This run uses the ASAP7 PDK with modified .lib files. The gates' delay, capacitance and power values were changed, so the results differ from those of the original ASAP7. The other PDK files (.lef, .gds, wire RC) are unchanged.

[config.mk]
export PLATFORM = asap7
export DESIGN_NAME = piso_shifter
export DESIGN_NICKNAME = d
export VERILOG_FILES = /design/src/rtl/shifter_pkg.sv /design/src/rtl/piso_bit_cnt.sv /design/src/rtl/piso_shifter.sv
export SDC_FILE = /design/constraint.sdc
export NUM_CORES = 1
export LEC_CHECK = 0
export BUFFER_PORTS_ARGS = -buffer_cell BUFx2_ASAP7_75t_R
export CAP_MARGIN = 10
export CELL_PAD_IN_SITES_DETAIL_PLACEMENT = 1
export CELL_PAD_IN_SITES_GLOBAL_PLACEMENT = 2
export CORE_MARGIN = 3
export CORE_UTILIZATION = 32
export CORNER = TC
export CTS_CLUSTER_SIZE = 10
export DETAILED_ROUTE_END_ITERATION = 6
export MAX_ROUTING_LAYER = M5
export PLACE_DENSITY_LB_ADDON = 0.1
export SLEW_MARGIN = 20
export SYNTH_ARGS = -nofsm -noshare
export SYNTH_HDL_FRONTEND = slang
export SYNTH_SLANG_ARGS = --single-unit
export TC_NLDM_LIB_FILES = /design/modified/asap7sc7p5t_AO_RVT_TT_nldm_211120.lib /design/modified/asap7sc7p5t_INVBUF_RVT_TT_nldm_220122.lib /design/modified/asap7sc7p5t_OA_RVT_TT_nldm_211120.lib /design/modified/asap7sc7p5t_SIMPLE_RVT_TT_nldm_211120.lib /design/modified/asap7sc7p5t_SEQ_RVT_TT_nldm_220123.lib
[constraint.sdc]
# times in ps, capacitances in fF
create_clock -name clk -period 205 [get_ports clk]
set_input_delay 10.25 -clock clk [delete_from_list [all_inputs] [get_ports clk]]
set_output_delay 10.25 -clock clk [all_outputs]
set_load 1 [all_outputs]
[src/rtl/shifter_pkg.sv]
// Shared types and constants for the serial shifter family (PISO transmitter, SIPO receiver).
package shifter_pkg;

  localparam int SHIFTER_WIDTH = 8;

  typedef enum logic [1:0] {IDLE, SHIFT, PARITY} shift_state_t;

  // Wide enough to hold every value from 0 to width inclusive.
  function automatic int cnt_width(input int width);
    return $clog2(width + 1);
  endfunction

endpackage

[src/rtl/piso_bit_cnt.sv]
// Bit position counter for the PISO shifter: clear, increment, and a flag on the last data bit.
module piso_bit_cnt
  import shifter_pkg::*;
#(
  parameter int WIDTH = SHIFTER_WIDTH,
  localparam int CW = cnt_width(WIDTH)
) (
  input  logic          clk,
  input  logic          rst,
  input  logic          clear,
  input  logic          inc,
  output logic [CW-1:0] count,
  output logic          term
);

  assign term = (count == CW'(WIDTH - 1));

  // Saturates at the terminal value so the count can never run past the frame.
  always_ff @(posedge clk or posedge rst) begin
    if (rst)
      count <= '0;
    else if (clear)
      count <= '0;
    else if (inc && !term)
      count <= count + CW'(1);
  end

endmodule

[src/rtl/piso_shifter.sv]
// Parallel-in serial-out shifter with valid/ready word input and registered serial outputs.
// Optional even-parity trailer bit enabled by defining PISO_PARITY_EN.
module piso_shifter
  import shifter_pkg::*;
#(
  parameter int WIDTH     = SHIFTER_WIDTH,
  parameter bit MSB_FIRST = 1'b1
) (
  input  logic             clk,
  input  logic             rst,
  input  logic [WIDTH-1:0] in_data,
  input  logic             in_valid,
  output logic             in_ready,
  output logic             out,
  output logic             out_valid,
  output logic             out_last
);

  localparam int CW   = cnt_width(WIDTH);
  localparam int OBIT = MSB_FIRST ? WIDTH - 1 : 0;

  shift_state_t     state, state_nxt;
  logic [WIDTH-1:0] sreg, sreg_nxt;
  logic [CW-1:0]    cnt;
  logic             term, clear, inc, accept;
  logic             out_nxt, last_nxt;

  piso_bit_cnt #(.WIDTH(WIDTH)) u_cnt (
    .clk   (clk),
    .rst   (rst),
    .clear (clear),
    .inc   (inc),
    .count (cnt),
    .term  (term)
  );

`ifdef PISO_PARITY_EN
  logic par;

  always_ff @(posedge clk or posedge rst) begin
    if (rst)
      par <= 1'b0;
    else if (accept)
      par <= ^in_data;
  end
`endif

  // in_ready depends only on state and counter; accept then overrides the normal next state.
  always_comb begin
    state_nxt = state;
    sreg_nxt  = sreg;
    clear     = 1'b0;
    inc       = 1'b0;
    in_ready  = 1'b0;
    out_nxt   = 1'b0;
    last_nxt  = 1'b0;
    case (state)
      IDLE: in_ready = 1'b1;
      SHIFT: begin
        sreg_nxt = MSB_FIRST ? {sreg[WIDTH-2:0], 1'b0} : {1'b0, sreg[WIDTH-1:1]};
        if (!term) begin
          inc = 1'b1;
        end else begin
          clear = 1'b1;
`ifdef PISO_PARITY_EN
          state_nxt = PARITY;
`else
          in_ready  = 1'b1;
          state_nxt = IDLE;
`endif
        end
      end
`ifdef PISO_PARITY_EN
      PARITY: begin
        in_ready  = 1'b1;
        state_nxt = IDLE;
      end
`endif
      default: state_nxt = IDLE;
    endcase

    accept = in_ready && in_valid;
    if (accept) begin
      sreg_nxt  = in_data;
      clear     = 1'b1;
      inc       = 1'b0;
      state_nxt = SHIFT;
    end

    // Outputs are precomputed from next state so they can be driven straight from flops.
    if (state_nxt == SHIFT) begin
      out_nxt = sreg_nxt[OBIT];
`ifndef PISO_PARITY_EN
      last_nxt = inc && (cnt == CW'(WIDTH - 2));
`endif
    end
`ifdef PISO_PARITY_EN
    else if (state_nxt == PARITY) begin
      out_nxt  = par;
      last_nxt = 1'b1;
    end
`endif
  end

  always_ff @(posedge clk or posedge rst) begin
    if (rst) begin
      state     <= IDLE;
      sreg      <= '0;
      out       <= 1'b0;
      out_valid <= 1'b0;
      out_last  <= 1'b0;
    end else begin
      state     <= state_nxt;
      sreg      <= sreg_nxt;
      out       <= out_nxt;
      out_valid <= (state_nxt != IDLE);
      out_last  <= last_nxt;
    end
  end

endmodule

[asap7_excerpts/config.mk]
# From asap7/config.mk (excerpt)
# A value set with ?= is a default, which the design's own settings replace.
export DONT_USE_CELLS          = *x1p*_ASAP7* *xp*_ASAP7*
export DONT_USE_CELLS          += SDF* ICG*
export PLACE_DENSITY ?= 0.60
export MIN_ROUTING_LAYER       ?= M2
export MIN_CLK_ROUTING_LAYER   ?= M4
export MAX_ROUTING_LAYER       ?= M7
[asap7_excerpts/tech.lef]
# From asap7/lef/asap7_tech_1x_201209.lef (excerpt)
LAYER M1
  TYPE ROUTING ;
  DIRECTION VERTICAL ;
  PITCH 0.036 ;
  WIDTH 0.018 ;
END M1
LAYER M2
  TYPE ROUTING ;
  DIRECTION HORIZONTAL ;
  WIDTH 0.018 ;
  PITCH 0.045 0.036 ;
END M2
LAYER M3
  TYPE ROUTING ;
  DIRECTION VERTICAL ;
  PITCH 0.036 ;
  WIDTH 0.018 ;
END M3
LAYER M4
  TYPE ROUTING ;
  DIRECTION HORIZONTAL ;
  PITCH 0.048 ;
  WIDTH 0.024 ;
END M4
LAYER M5
  TYPE ROUTING ;
  DIRECTION VERTICAL ;
  PITCH 0.048 ;
  WIDTH 0.024 ;
END M5
LAYER M6
  TYPE ROUTING ;
  DIRECTION HORIZONTAL ;
  PITCH 0.064 ;
  WIDTH 0.032 ;
END M6
LAYER M7
  TYPE ROUTING ;
  DIRECTION VERTICAL ;
  PITCH 0.064 ;
  WIDTH 0.032 ;
  TYPE ROUTING ;
  DIRECTION VERTICAL ;
END M7
# From asap7/lef/asap7sc7p5t_28_R_1x_220121a.lef (excerpt)
SITE asap7sc7p5t
  CLASS CORE ;
  SIZE 0.054 BY 0.270 ;
END asap7sc7p5t
[asap7_excerpts/setRC.tcl]
# From asap7/setRC.tcl (excerpt)
# kohm/um and fF/um, for estimates until the routed wires are extracted.
set_layer_rc -layer M2 -resistance 4.62311E-02 -capacitance 1.84542E-01
set_layer_rc -layer M3 -resistance 3.63251E-02 -capacitance 1.53955E-01
set_layer_rc -layer M4 -resistance 2.03083E-02 -capacitance 1.89434E-01
set_layer_rc -layer M5 -resistance 1.93005E-02 -capacitance 1.71593E-01
set_layer_rc -layer M6 -resistance 1.18619E-02 -capacitance 1.76146E-01
set_layer_rc -layer M7 -resistance 1.25311E-02 -capacitance 1.47030E-01
set_wire_rc -signal -resistance 3.23151E-02 -capacitance 1.73323E-01
set_wire_rc -clock -resistance 5.13971E-02 -capacitance 1.44549E-01
[asap7_excerpts/modified/cells.lib]
/* Modified .lib (not the original ASAP7 values) */
/* An excerpt, not the whole library; the values are the modified ones that the flow read. Cells:
   for some kinds of gate, the type with the most total area after synthesis (run 1). It also covers
   part of the worst setup path after synthesis (run 1). Some of that path's arcs have their delay
   table, with only the index points near the path's slews and loads. Of an arc's conditions, only
   those that set its delay on the path are kept. The other tables are samples, cut to their first
   index points. Units and nominal conditions, the same in each file, are given once. Everything
   else is left out. */
/* /design/modified/asap7sc7p5t_AO_RVT_TT_nldm_211120.lib (modified) */
library (asap7sc7p5t_AO_RVT_TT_nldm_211120) {
  delay_model : table_lookup;
  capacitive_load_unit (1,ff);
  leakage_power_unit : "1pW";
  time_unit : "1ps";
  voltage_unit : "1V";
  nom_voltage : 0.7;
  lu_table_template (delay_template_7x7_x1) {
    variable_1 : input_net_transition;
    variable_2 : total_output_net_capacitance;
  }
  power_lut_template (power_template_7x7_x1) {
    variable_1 : input_transition_time;
    variable_2 : total_output_net_capacitance;
  }
  cell (AO21x2_ASAP7_75t_R) {
    area : 0.10206;
    pin (Y) {
      direction : output;
      function : "(A1 * A2) + (B)";
      timing () {
        related_pin : "B";
        timing_sense : positive_unate;
        timing_type : combinational;
        when : "(!A1 * A2)";
        cell_rise (delay_template_7x7_x1) {
          index_1 ("10, 20, 40");
          index_2 ("1.44, 2.88");
          values ( \
            "20.9369, 24.8902", \
            "24.8312, 28.7528", \
            "30.9265, 34.8146" \
          );
        }
      }
    }
    pin (A1) {
      direction : input;
      capacitance : 0.500705;
    }
    pin (A2) {
      direction : input;
      capacitance : 0.51462;
    }
    pin (B) {
      direction : input;
      capacitance : 0.515201;
    }
  }
  cell (AO221x1_ASAP7_75t_R) {
    area : 0.1458;
    leakage_power () {
      value : 148.57;
    }
    pin (Y) {
      direction : output;
      function : "(A1 * A2) + (B1 * B2) + (C)";
      timing () {
        related_pin : "A2";
        timing_sense : positive_unate;
        timing_type : combinational;
        when : "(A1 * !B1 * !B2 * !C)";
        cell_rise (delay_template_7x7_x1) {
          index_1 ("10, 20, 40");
          index_2 ("0.72, 1.44, 2.88");
          values ( \
            "32.7172, 37.1506, 44.8615", \
            "35.4314, 39.8706, 47.5877", \
            "40.8964, 45.3124, 53.041" \
          );
        }
      }
      internal_power () {
        related_pin : "C";
        when : "(!A1 * !A2 * !B1 * !B2)";
        rise_power (power_template_7x7_x1) {
          index_1 ("5, 10");
          index_2 ("0.72, 1.44, 2.88");
          values ( \
            "0.16141, 0.1679, 0.173993", \
            "0.157532, 0.163743, 0.170265" \
          );
        }
      }
    }
    pin (A1) {
      direction : input;
      capacitance : 0.424719;
    }
    pin (A2) {
      direction : input;
      capacitance : 0.393845;
    }
    pin (B1) {
      direction : input;
      capacitance : 0.466052;
    }
    pin (B2) {
      direction : input;
      capacitance : 0.436459;
    }
    pin (C) {
      direction : input;
      capacitance : 0.433492;
    }
  }
}
/* /design/modified/asap7sc7p5t_INVBUF_RVT_TT_nldm_220122.lib (modified) */
library (asap7sc7p5t_INVBUF_RVT_TT_nldm_211120) {
  lu_table_template (delay_template_7x7_x1) {
    variable_1 : input_net_transition;
    variable_2 : total_output_net_capacitance;
  }
  cell (BUFx3_ASAP7_75t_R) {
    area : 0.08748;
    leakage_power () {
      value : 229.192;
    }
    pin (Y) {
      direction : output;
      function : "A";
      timing () {
        related_pin : "A";
        timing_sense : positive_unate;
        timing_type : combinational;
        cell_rise (delay_template_7x7_x1) {
          index_1 ("5, 10");
          index_2 ("1.44, 2.88, 5.76");
          values ( \
            "21.4703, 24.8402, 30.75", \
            "23.9512, 27.3043, 33.2105" \
          );
        }
      }
    }
    pin (A) {
      direction : input;
      capacitance : 0.686253;
    }
  }
  cell (INVx1_ASAP7_75t_R) {
    area : 0.04374;
    leakage_power () {
      value : 32.23;
    }
    pin (Y) {
      direction : output;
      function : "!A";
      timing () {
        related_pin : "A";
        timing_sense : negative_unate;
        timing_type : combinational;
        cell_rise (delay_template_7x7_x1) {
          index_1 ("5, 10");
          index_2 ("0.72, 1.44, 2.88");
          values ( \
            "8.63394, 12.3016, 19.4694", \
            "10.8742, 14.5199, 21.6411" \
          );
        }
      }
    }
    pin (A) {
      direction : input;
      capacitance : 0.545537;
    }
  }
}
/* /design/modified/asap7sc7p5t_OA_RVT_TT_nldm_211120.lib (modified) */
library (asap7sc7p5t_OA_RVT_TT_nldm_211120) {
  lu_table_template (delay_template_7x7_x1) {
    variable_1 : input_net_transition;
    variable_2 : total_output_net_capacitance;
  }
  cell (OA211x2_ASAP7_75t_R) {
    area : 0.11664;
    leakage_power () {
      value : 101.405;
    }
    pin (Y) {
      direction : output;
      function : "(A1 * B * C) + (A2 * B * C)";
      timing () {
        related_pin : "A1";
        timing_sense : positive_unate;
        timing_type : combinational;
        cell_rise (delay_template_7x7_x1) {
          index_1 ("5, 10");
          index_2 ("1.44, 2.88, 5.76");
          values ( \
            "24.4862, 28.3831, 34.8893", \
            "25.7977, 29.6995, 36.198" \
          );
        }
      }
    }
    pin (A1) {
      direction : input;
      capacitance : 0.605234;
    }
    pin (A2) {
      direction : input;
      capacitance : 0.640966;
    }
    pin (B) {
      direction : input;
      capacitance : 0.488327;
    }
    pin (C) {
      direction : input;
      capacitance : 0.501523;
    }
  }
}
/* /design/modified/asap7sc7p5t_SIMPLE_RVT_TT_nldm_211120.lib (modified) */
library (asap7sc7p5t_SIMPLE_RVT_TT_nldm_211120) {
  lu_table_template (delay_template_7x7_x1) {
    variable_1 : input_net_transition;
    variable_2 : total_output_net_capacitance;
  }
  power_lut_template (power_template_7x7_x1) {
    variable_1 : input_transition_time;
    variable_2 : total_output_net_capacitance;
  }
  cell (AND3x1_ASAP7_75t_R) {
    area : 0.08748;
    leakage_power () {
      value : 127.965;
    }
    pin (Y) {
      direction : output;
      function : "(A * B * C)";
      internal_power () {
        related_pin : "C";
        rise_power (power_template_7x7_x1) {
          index_1 ("5, 10");
          index_2 ("0.72, 1.44, 2.88");
          values ( \
            "0.163455, 0.170585, 0.178248", \
            "0.15808, 0.164883, 0.172593" \
          );
        }
      }
    }
    pin (A) {
      direction : input;
      capacitance : 0.542575;
    }
    pin (B) {
      direction : input;
      capacitance : 0.508774;
    }
    pin (C) {
      direction : input;
      capacitance : 0.508107;
    }
  }
  cell (AND4x2_ASAP7_75t_R) {
    area : 0.11664;
    pin (Y) {
      direction : output;
      function : "(A * B * C * D)";
      timing () {
        related_pin : "D";
        timing_sense : positive_unate;
        timing_type : combinational;
        cell_rise (delay_template_7x7_x1) {
          index_1 ("20, 40");
          index_2 ("2.88, 5.76, 11.52");
          values ( \
            "42.254, 49.7705, 62.5346", \
            "44.9474, 52.4598, 65.2197" \
          );
        }
      }
    }
    pin (A) {
      direction : input;
      capacitance : 0.546574;
    }
    pin (B) {
      direction : input;
      capacitance : 0.507063;
    }
    pin (C) {
      direction : input;
      capacitance : 0.504788;
    }
    pin (D) {
      direction : input;
      capacitance : 0.520551;
    }
  }
  cell (NAND2x1_ASAP7_75t_R) {
    area : 0.08748;
    leakage_power () {
      value : 57.4784;
    }
    pin (Y) {
      direction : output;
      function : "(!A) + (!B)";
      timing () {
        related_pin : "A";
        timing_sense : negative_unate;
        timing_type : combinational;
        cell_rise (delay_template_7x7_x1) {
          index_1 ("5, 10, 20");
          index_2 ("0.72, 1.44");
          values ( \
            "9.96202, 12.8076", \
            "11.6088, 14.5478", \
            "15.1207, 18.0043" \
          );
        }
      }
    }
    pin (A) {
      direction : input;
      capacitance : 0.92087;
    }
    pin (B) {
      direction : input;
      capacitance : 0.921008;
    }
  }
  cell (NOR2x2_ASAP7_75t_R) {
    area : 0.1458;
    leakage_power () {
      value : 208.44;
    }
    pin (Y) {
      direction : output;
      function : "(!A * !B)";
      timing () {
        related_pin : "A";
        timing_sense : negative_unate;
        timing_type : combinational;
        cell_rise (delay_template_7x7_x1) {
          index_1 ("40, 80");
          index_2 ("1.44, 2.88");
          values ( \
            "17.801, 22.0139", \
            "22.214, 27.7893" \
          );
        }
      }
    }
    pin (A) {
      direction : input;
      capacitance : 1.9501;
    }
    pin (B) {
      direction : input;
      capacitance : 2.07134;
    }
  }
  cell (OR4x1_ASAP7_75t_R) {
    area : 0.10206;
    leakage_power () {
      value : 54.1844;
    }
    pin (Y) {
      direction : output;
      function : "(A) + (B) + (C) + (D)";
      timing () {
        related_pin : "A";
        timing_sense : positive_unate;
        timing_type : combinational;
        cell_rise (delay_template_7x7_x1) {
          index_1 ("5, 10, 20");
          index_2 ("0.72, 1.44, 2.88");
          values ( \
            "17.1406, 21.034, 28.4292", \
            "19.2931, 23.1681, 30.5702", \
            "22.995, 26.8723, 34.284" \
          );
        }
      }
    }
    pin (A) {
      direction : input;
      capacitance : 0.71541;
    }
    pin (B) {
      direction : input;
      capacitance : 0.662226;
    }
    pin (C) {
      direction : input;
      capacitance : 0.657332;
    }
    pin (D) {
      direction : input;
      capacitance : 0.680678;
    }
  }
  cell (TIEHIx1_ASAP7_75t_R) {
    area : 0.04374;
    leakage_power () {
      value : 0.885601;
    }
    pin (H) {
      direction : output;
      function : "1";
    }
  }
  cell (XNOR2x2_ASAP7_75t_R) {
    area : 0.16038;
    leakage_power () {
      value : 153.749;
    }
    pin (Y) {
      direction : output;
      function : "(A * B) + (!A * !B)";
      timing () {
        related_pin : "A";
        timing_sense : positive_unate;
        timing_type : combinational;
        when : "B";
        cell_rise (delay_template_7x7_x1) {
          index_1 ("5, 10, 20");
          index_2 ("1.44, 2.88");
          values ( \
            "30.1645, 35.2553", \
            "31.755, 36.845", \
            "34.8517, 39.9249" \
          );
        }
      }
    }
    pin (A) {
      direction : input;
      capacitance : 0.943475;
    }
    pin (B) {
      direction : input;
      capacitance : 0.912138;
    }
  }
}
/* /design/modified/asap7sc7p5t_SEQ_RVT_TT_nldm_220123.lib (modified) */
library (asap7sc7p5t_SEQ_RVT_TT_nldm_220123) {
  lu_table_template (delay_template_7x7) {
    variable_1 : input_net_transition;
    variable_2 : total_output_net_capacitance;
  }
  power_lut_template (passive_power_template_7x1) {
    variable_1 : input_transition_time;
  }
  cell (DFFASRHQNx1_ASAP7_75t_R) {
    area : 0.37908;
    leakage_power () {
      value : 178.904;
    }
    pin (QN) {
      direction : output;
      function : "IQN";
      timing () {
        related_pin : "CLK";
        timing_sense : non_unate;
        timing_type : rising_edge;
        cell_fall (delay_template_7x7) {
          index_1 ("5, 10, 20");
          index_2 ("2.88, 5.76, 11.52");
          values ( \
            "81.3315, 97.5808, 123.735", \
            "83.4239, 99.6731, 125.833", \
            "87.4905, 103.743, 129.904" \
          );
        }
      }
    }
    pin (CLK) {
      direction : input;
      capacitance : 0.370319;
      internal_power () {
        when : "(!D * !RESETN * !SETN * !QN)";
        rise_power (passive_power_template_7x1) {
          index_1 ("5, 10");
          values ( \
            "0.469945, 0.46483" \
          );
        }
      }
    }
    pin (D) {
      direction : input;
      capacitance : 0.449343;
    }
    pin (RESETN) {
      direction : input;
      capacitance : 0.591832;
    }
    pin (SETN) {
      direction : input;
      capacitance : 0.86356;
    }
    ff (IQN,IQNN) {
      clear : "!SETN";
      clocked_on : "CLK";
      next_state : "!D";
      preset : "!RESETN";
    }
  }
}
The following results are with the modified .lib, not the original.
# The excerpt's cells in the synthesized netlist (run 1)
synth_cells_by_type:
  columns: ["cell", "count", "area_um2"]
  rows:
  - ["DFFASRHQNx1", 14, 5.307]
  - ["AND3x1", 10, 0.875]
  - ["AO221x1", 6, 0.875]
  - ["INVx1", 16, 0.700]
  - ["AO21x2", 6, 0.612]
  - ["BUFx3", 3, 0.262]
  - ["XNOR2x2", 1, 0.160]
  - ["NOR2x2", 1, 0.146]
  - ["AND4x2", 1, 0.117]
  - ["OA211x2", 1, 0.117]
  - ["OR4x1", 1, 0.102]
  - ["NAND2x1", 1, 0.087]
  - ["TIEHIx1", 1, 0.044]
  - ["types not in the excerpt (8)", 11, 1.210]
  - ["total", 73, 10.614]

# Worst setup path after synthesis (run 1), arc by arc
# OpenSTA, ideal clock, no wires.
synth_launch:
  kind: "register to register"
  launch_clock_arrival_ps: 0.0
synth_arcs:
  columns: ["cell", "arc", "edge_in_out", "input_transition_ps", "fanout", "output_load_fF", "arc_delay_ps", "out_arrival_ps"]
  rows:
  - ["DFFASRHQNx1", "CLK -> QN", "rise -> fall", 0.0, 6, 4.98, 91.1, 91.1]
  - ["NOR2x2", "A -> Y", "fall -> rise", 62.3, 3, 2.35, 23.4, 114.5]
  - ["AND4x2", "D -> Y", "rise -> rise", 28.1, 7, 3.38, 44.6, 159.2]
  - ["AO221x1", "A2 -> Y", "rise -> rise", 25.4, 1, 0.51, 35.6, 194.8]
  - ["AO21x2", "B -> Y", "rise -> rise", 14.4, 1, 0.45, 19.9, 214.7]
synth_path_end:
  arrival_ps: 214.7
  required_time_ps: 181.8
  slack_ps: -32.9

The following results are with the modified .lib, not the original.
==> flow_summary.toml, run 1 <==
[floorplan]
ios = 15
core_um2 = 30.91
die_area_um2 = 138.3
die_height_um = 11.76
chipWidth_um = 11.76
start_util_pct = 34.34
placementRows = 20

[setup_path]
critPathKind = "reg2reg"
cp-start-kind = "flop"
crit_path_end_kind = "flop"
critPathMaxFanout = 6
max_stage_delay_ps = 94
cpMaxStageDelayCell = "DFFASRHQNx1"
critical_path_required_ps = 261
worstPathCellList = "BUFx3, BUFx6f, AND3x1, AO221x1, AO21x2"
worst-endpoint-arrival_ps = 311
worst-r2r-setup-slack_ps = -51

[global_routing]
grt_first_pass_wirelength_um = 382
grt_overflow = 0
grt_pass1_vias = 815
grt_max_degree = 15
grt_use_total_pct = 2.876

[logic_synthesis]
ys_warn_count = 1
ys_ff_latch = 14
netlist_area_um2 = 10.61
synth-seq-area-share_pct = 50.00
synth_cell_types = 21
syn_inst = 73
avgSynthCellArea_um2 = 0.1454

[route]
route.vias.total = 840
wl_per_cell_um = 1.554
routed_wl_um = 244
drt-vias-per-instance = 5.350
first_pass_iters = 2
highest_layer = "M5"
wl_m2_um = 103
wl_m4_um = 24
drtAntennaViolNets = 0
wl_m3_um = 102
drt_iter0_markers = 33
post-route-drc-count = 0

[place]
dp_hpwl_um = 182.4
routabilityCongestion = 0.4594
place_area_um2 = 14.03
port_buffers = 14

[sta]
max_freq_mhz = 3910
setup_viol = 16
period_share_pct = 124.8
maxSlewViolCount = 0
rsz0062_at_grt = "true"
hold_viol_final = 10
fin_ws_ps = -50.77
hold_ws_ps = -3.385
finalClockSkew_ps = 4.658
slew_headroom_pct = 61.86
min_period_ps = 255.8
worst_slew_pin_slew_ps = 122.0

[layout]
fillers = 211
drive_gt1_share_pct = 41.88
final_util_pct = 48.77
diodes = 0
seqCellArea_um2 = 5.307
final_area_um2 = 15.08
nets = 130
syn_to_final_growth_pct = 42.04
multi_input_area_um2 = 4.243

[clocking]
clockBufferDepth = 2
htreeDepth = 1
clk_latency_ps = 60
cts_buffers = 3
cts_root_buffer = "BUFx2"
cts_sinks = 14
cts_tree = "done"
path_clk_slew_ps = 32

[power_and_ir_drop]
p_leak_uw = 0.01126
ir_drop_uv = 16150
power_density_mw_per_mm2 = 36080

[worst_hold_path]
hp-class = "in2async"

[run]
cap_violations = 0

[run_status]
outcome = "complete, but fails checks"
failed_checks = "negative hold slack, negative setup slack"
[per-stage QoR]
step                      instances  worst slack, ps  power (uW)  hold slack [ps]  setup TNS [ps]
after floorplan                  86           -32.86       385.5            12.18          -265.1
after global placement          147           -26.51       460.0            46.18          -213.3
after detailed placement        147           -28.45       461.5            46.27          -240.2
after CTS                       157           -46.62       538.3            1.342          -549.2
after global routing            157           -54.37       558.4            1.600          -670.3
final                           157           -50.77       543.9           -3.385          -580.0
[final cells by class]
cell class              instances  share of cell area, %
clock buffers                   3                  1.451
tie cells                      14                  4.062
inverters                      17                  5.416
repair buffers                 31                  17.99
flip-flops and latches         14                  35.20
well taps                      40                  7.737
multi-input cells              38                  28.14
[critical path, delay by kind of cell, from the launching register on]
kind            cells  cell delay [ps]
buf+inv             2               72
flops               1               94
compound gates      2               66
simple gates        1               18
[layout by cell type (no fill, tap or decap), types with 4 or more instances in the layout]
cell         Yosys  routed
AND3x1          10      10
AO21x1           4       4
AO21x2           6       6
AO221x1          6       6
BUFx2            0      19
BUFx3            3      11
BUFx6f           0       4
DFFASRHQNx1     14      14
INVx1           16      15
TIEHIx1          1      14
[Yosys cell counts]
library cell,number,share of area (%)
OA211x2,1,1.1
BUFx3,3,2.5
OR4x1,1,0.96
AND4x2,1,1.1
NAND2x1,1,0.82
DFFASRHQNx1,14,50
XOR2x2,1,1.5
AO21x1,4,3.3
INVx2,1,0.55
TIEHIx1,1,0.41
AO31x2,1,2.2
AND5x1,1,1.1
AND2x2,1,0.82
AND3x1,10,8.2
XNOR2x2,1,1.5
AO21x2,6,5.8
INVx1,16,6.6
AO221x1,6,8.2
AO32x1,1,1.1
NOR2x2,1,1.4
NOR2x1,1,0.82
[repair_timing]
action | CTS | global route
gates resized for setup | 7 | 2
hold buffers | 4 | 0
endpoints found under the hold margin | 16 | 0
pin swaps | 3 | 4
setup buffers | 3 | 0
setup endpoints to repair | 14 | 16
[sequential cells by signal, indices dropped and copies added, names as in the netlist]
signal / cells
state: 1
out_last: 1
u_cnt.count: 4
out: 1
sreg: 7
[per-layer routing]
metal	up-vias	track usage, %
M7	-	-
M5	0	1.001
M2	464	4.666
M4	10	1.335
M6	0	-
M1	324	-
M3	42	3.874
[path summary, 6_finish.rpt]
kind / startpoint / endpoint / cells after the start
max: state[0] / sreg[5] / 5
min: rst / out_last / 3
max reg2reg: state[0] / sreg[5] / 5
min reg2reg: sreg[6] / out / 2
max in group asynchronous: rst / sreg[0] / 3
min in group clk: in_data[1] / sreg[1] / 3
[where the power goes]
part,switching (uW),leakage [uW],internal [uW]
clock,22.6,0.000229,24.9
combinational,83.3,0.00963,197
sequential,16.5,0.00140,200
total,122,0.0113,422
[logic make-up after synthesis]
logic type,count (synthesis),share of synthesized area [%]
AO/OA/AOI/OAI,19,21.70
AND/OR/NAND/NOR,17,15.25
XOR/XNOR,2,3.022
buffers and inverters,20,9.615
other,1,0.4121
flip-flops,14,50.00
(Power assumes the default switching activity.)
==> run 2: changes to the inputs <==
--- a/config.mk
+++ b/config.mk
@@ -12,6 +12,7 @@
 export CORE_MARGIN = 3
 export CORE_UTILIZATION = 32
 export CORNER = TC
+export CTS_BUF_LIST = BUFx4_ASAP7_75t_R BUFx8_ASAP7_75t_R BUFx16f_ASAP7_75t_R
 export CTS_CLUSTER_SIZE = 10
 export DETAILED_ROUTE_END_ITERATION = 6
 export MAX_ROUTING_LAYER = M5
@@ -19,5 +20,7 @@
 export SLEW_MARGIN = 20
 export SYNTH_ARGS = -nofsm -noshare
 export SYNTH_HDL_FRONTEND = slang
+export SYNTH_HIERARCHICAL = 1
+export SYNTH_MINIMUM_KEEP_SIZE = 0
 export SYNTH_SLANG_ARGS = --single-unit
 export TC_NLDM_LIB_FILES = /design/modified/asap7sc7p5t_AO_RVT_TT_nldm_211120.lib /design/modified/asap7sc7p5t_INVBUF_RVT_TT_nldm_220122.lib /design/modified/asap7sc7p5t_OA_RVT_TT_nldm_211120.lib /design/modified/asap7sc7p5t_SIMPLE_RVT_TT_nldm_211120.lib /design/modified/asap7sc7p5t_SEQ_RVT_TT_nldm_220123.lib
The following results are with the modified .lib, not the original.
==> flow_summary.toml, run 2 <==
[run_status]
outcome = "complete, but fails checks"
failed_checks = "negative setup slack"

[worst_hold_path]
hp-start = "in_data[7]"
whs_path_depth = 4
hold_end = "out"
hp-class = "in2reg"

[setup_path]
critPathMaxFanout = 4
timing.rr.start = "u_cnt/count[1]"
rr_endpoint = "u_cnt/count[2]"
critPathKind = "reg2out"
worst-endpoint-arrival_ps = 270
worst-r2r-setup-slack_ps = -71
cp-start-kind = "flop"
critical_path_required_ps = 195
crit_path_end_kind = "primary output"
reg2reg_depth = 7

[power_and_ir_drop]
p_leak_uw = 0.01415
switchingPower_uw = 176.1
share_comb_of_total_power_pct = 57.9
p_sw_share_pct = 24.00
internal_power_uw = 557.9
seqPwrFrac_pct = 30.8
ir_drop_uv = 8896
clkPwrFrac_pct = 11.3
power_density_mw_per_mm2 = 41230

[layout]
final_util_pct = 51.91
largest_register_ffs = 7
drive_gt1_share_pct = 50.34
reg_top3 = "sreg x7, u_cnt/count x4"
syn_to_final_growth_pct = 48.36
regMostFlops = "sreg"
fillers = 256
final_common_cell = "BUFx2"
final_area_um2 = 17.80
final_cell_mix = "25 x BUFx2, 16 x BUFx3, 14 x DFFASRHQNx1, 14 x TIEHIx1, 13 x INVx1"
nets = 161
diodes = 0

[sta]
worst_slew_pin_slew_ps = 95.18
max_freq_mhz = 3567
maxSlewViolCount = 0
finalClockSkew_ps = 2.848
setup_viol = 16
min_period_ps = 280.4
rsz0062_at_grt = "true"
hold_viol_final = 0
hold_ws_ps = 0.6418
slew_headroom_pct = 70.26
period_share_pct = 136.8
fin_ws_ps = -75.37
setup_tns_ps = -864.2

[clocking]
cts_sinks = 14
cts_tree = "done"
cts_buffers = 3
cts_root_buffer = "BUFx4"
path_clk_slew_ps = 25
htreeDepth = 1
clk_latency_ps = 71
clockBufferDepth = 2

[logic_synthesis]
synth_area_leaders = "DFFASRHQNx1 44%, AO21x1 7.3%, AO32x1 6.8%"
synthTopCellsByCount = "14 x DFFASRHQNx1, 14 x INVx1, 10 x AO21x1"
netlist_area_um2 = 12.00
synth_area_leader_cell = "DFFASRHQNx1"
syn_inst = 92
ys_warn_count = 33
ys_ff_latch = 14
synth_top_area_share_pct = 44.23
async_reset_ff_share_pct = 100.0
avgSynthCellArea_um2 = 0.1304
synth-seq-area-share_pct = 44.23
synth_cell_types = 24
synth_ff_type = "DFFASRHQNx1"

[route]
post-route-drc-count = 0
first_pass_iters = 2
route.vias.total = 1006
routed_wl_um = 307
wl_per_cell_um = 1.607
drt-vias-per-instance = 5.267
drtAntennaViolNets = 0
drt_iter0_markers = 16

[global_routing]
grt_max_degree = 14
grt_use_total_pct = 3.338
grt_overflow = 0
grt_pass1_vias = 1053
grt_first_pass_wirelength_um = 493

[floorplan]
die_area_um2 = 147.0
start_util_pct = 34.99
die_height_um = 12.12
placementRows = 21
core_um2 = 34.29
ios = 15
chipWidth_um = 12.12

[run]
cap_violations = 0

[place]
routabilityCongestion = 0.4976
place_area_um2 = 15.32
dp_hpwl_um = 224.8
port_buffers = 14
==> run 2: worst max path at each step <==
| stage | start | to | slack, ps | cells past startpoint |
|---|---|---|---|---|
| finish | u_cnt/count[1] | in_ready | -75 | 5 |
| global route | u_cnt/count[1] | in_ready | -86 | 5 |
| CTS | u_cnt/count[1] | in_ready | -76 | 5 |
| detailed placement | u_cnt/count[1] | u_cnt/count[2] | -59 | 6 |
| global placement | u_cnt/count[1] | u_cnt/count[2] | -56 | 6 |
| floorplan | u_cnt/count[1] | u_cnt/count[0] | -79 | 6 |
==> run 2: layer usage <==
metal,routed length (um),vias up,track usage [%]
M1,-,402,-
M2,120,563,5.042
M3,150,32,5.087
M4,28,9,1.575
M5,8,0,0.7870
M6,0,0,-
M7,0,-,-
==> run 2: logic make-up (layout without fill, tap and decap cells) <==
group / count (synthesis) / count (layout) / share of synthesized area (%)
AO/OA/AOI/OAI: 30 / 30 / 26.12
buffers and inverters: 26 / 71 / 13.85
flip-flops: 14 / 14 / 44.23
other: 2 / 14 / 0.7290
AND/OR/NAND/NOR: 20 / 20 / 15.07
==> run 2: per-stage QoR <==
step                      setup WS, ps  total power (uW)  std cells
final                           -75.37             734.0        191
after global routing            -86.39             756.2        191
after CTS                       -76.13             721.8        190
after detailed placement        -59.19             554.4        166
after floorplan                 -78.79             476.4        104
after global placement          -55.56             551.4        166
==> run 2: layout make-up <==
type	instances	area (um2)	area share (%)
flip-flops and latches	14	5.307	29.81
multi-input cells	50	5.132	28.83
repair buffers	47	4.097	23.01
well taps	42	1.225	6.880
inverters	20	1.021	5.733
tie cells	14	0.6124	3.440
clock buffers	4	0.4082	2.293
==> run 2: repair_timing <==
item,in CTS,in global routing
setup buffers,8,2
hold endpoints to repair,22,0
resized for setup,8,2
pin swaps,4,3
hold buffers,12,0
endpoints found under the setup margin,16,16
==> run 2: power by group through the flow <==
stage | Sequential (uW) | Clock, uW | Combinational (uW)
after floorplan | 235 | 0 | 241
after global placement | 231 | 0 | 320
after detailed placement | 232 | 0 | 322
after CTS | 226 | 83.4 | 412
after global routing | 228 | 87.1 | 441
final | 226 | 82.9 | 425
==> run 2: critical path, cell delays in order, from the launching register on <==
cell,delay (ps)
DFFASRHQNx1,81
NOR2x1,23
AND3x4,33
NOR2x2,18
INVx3,17
BUFx6f,25
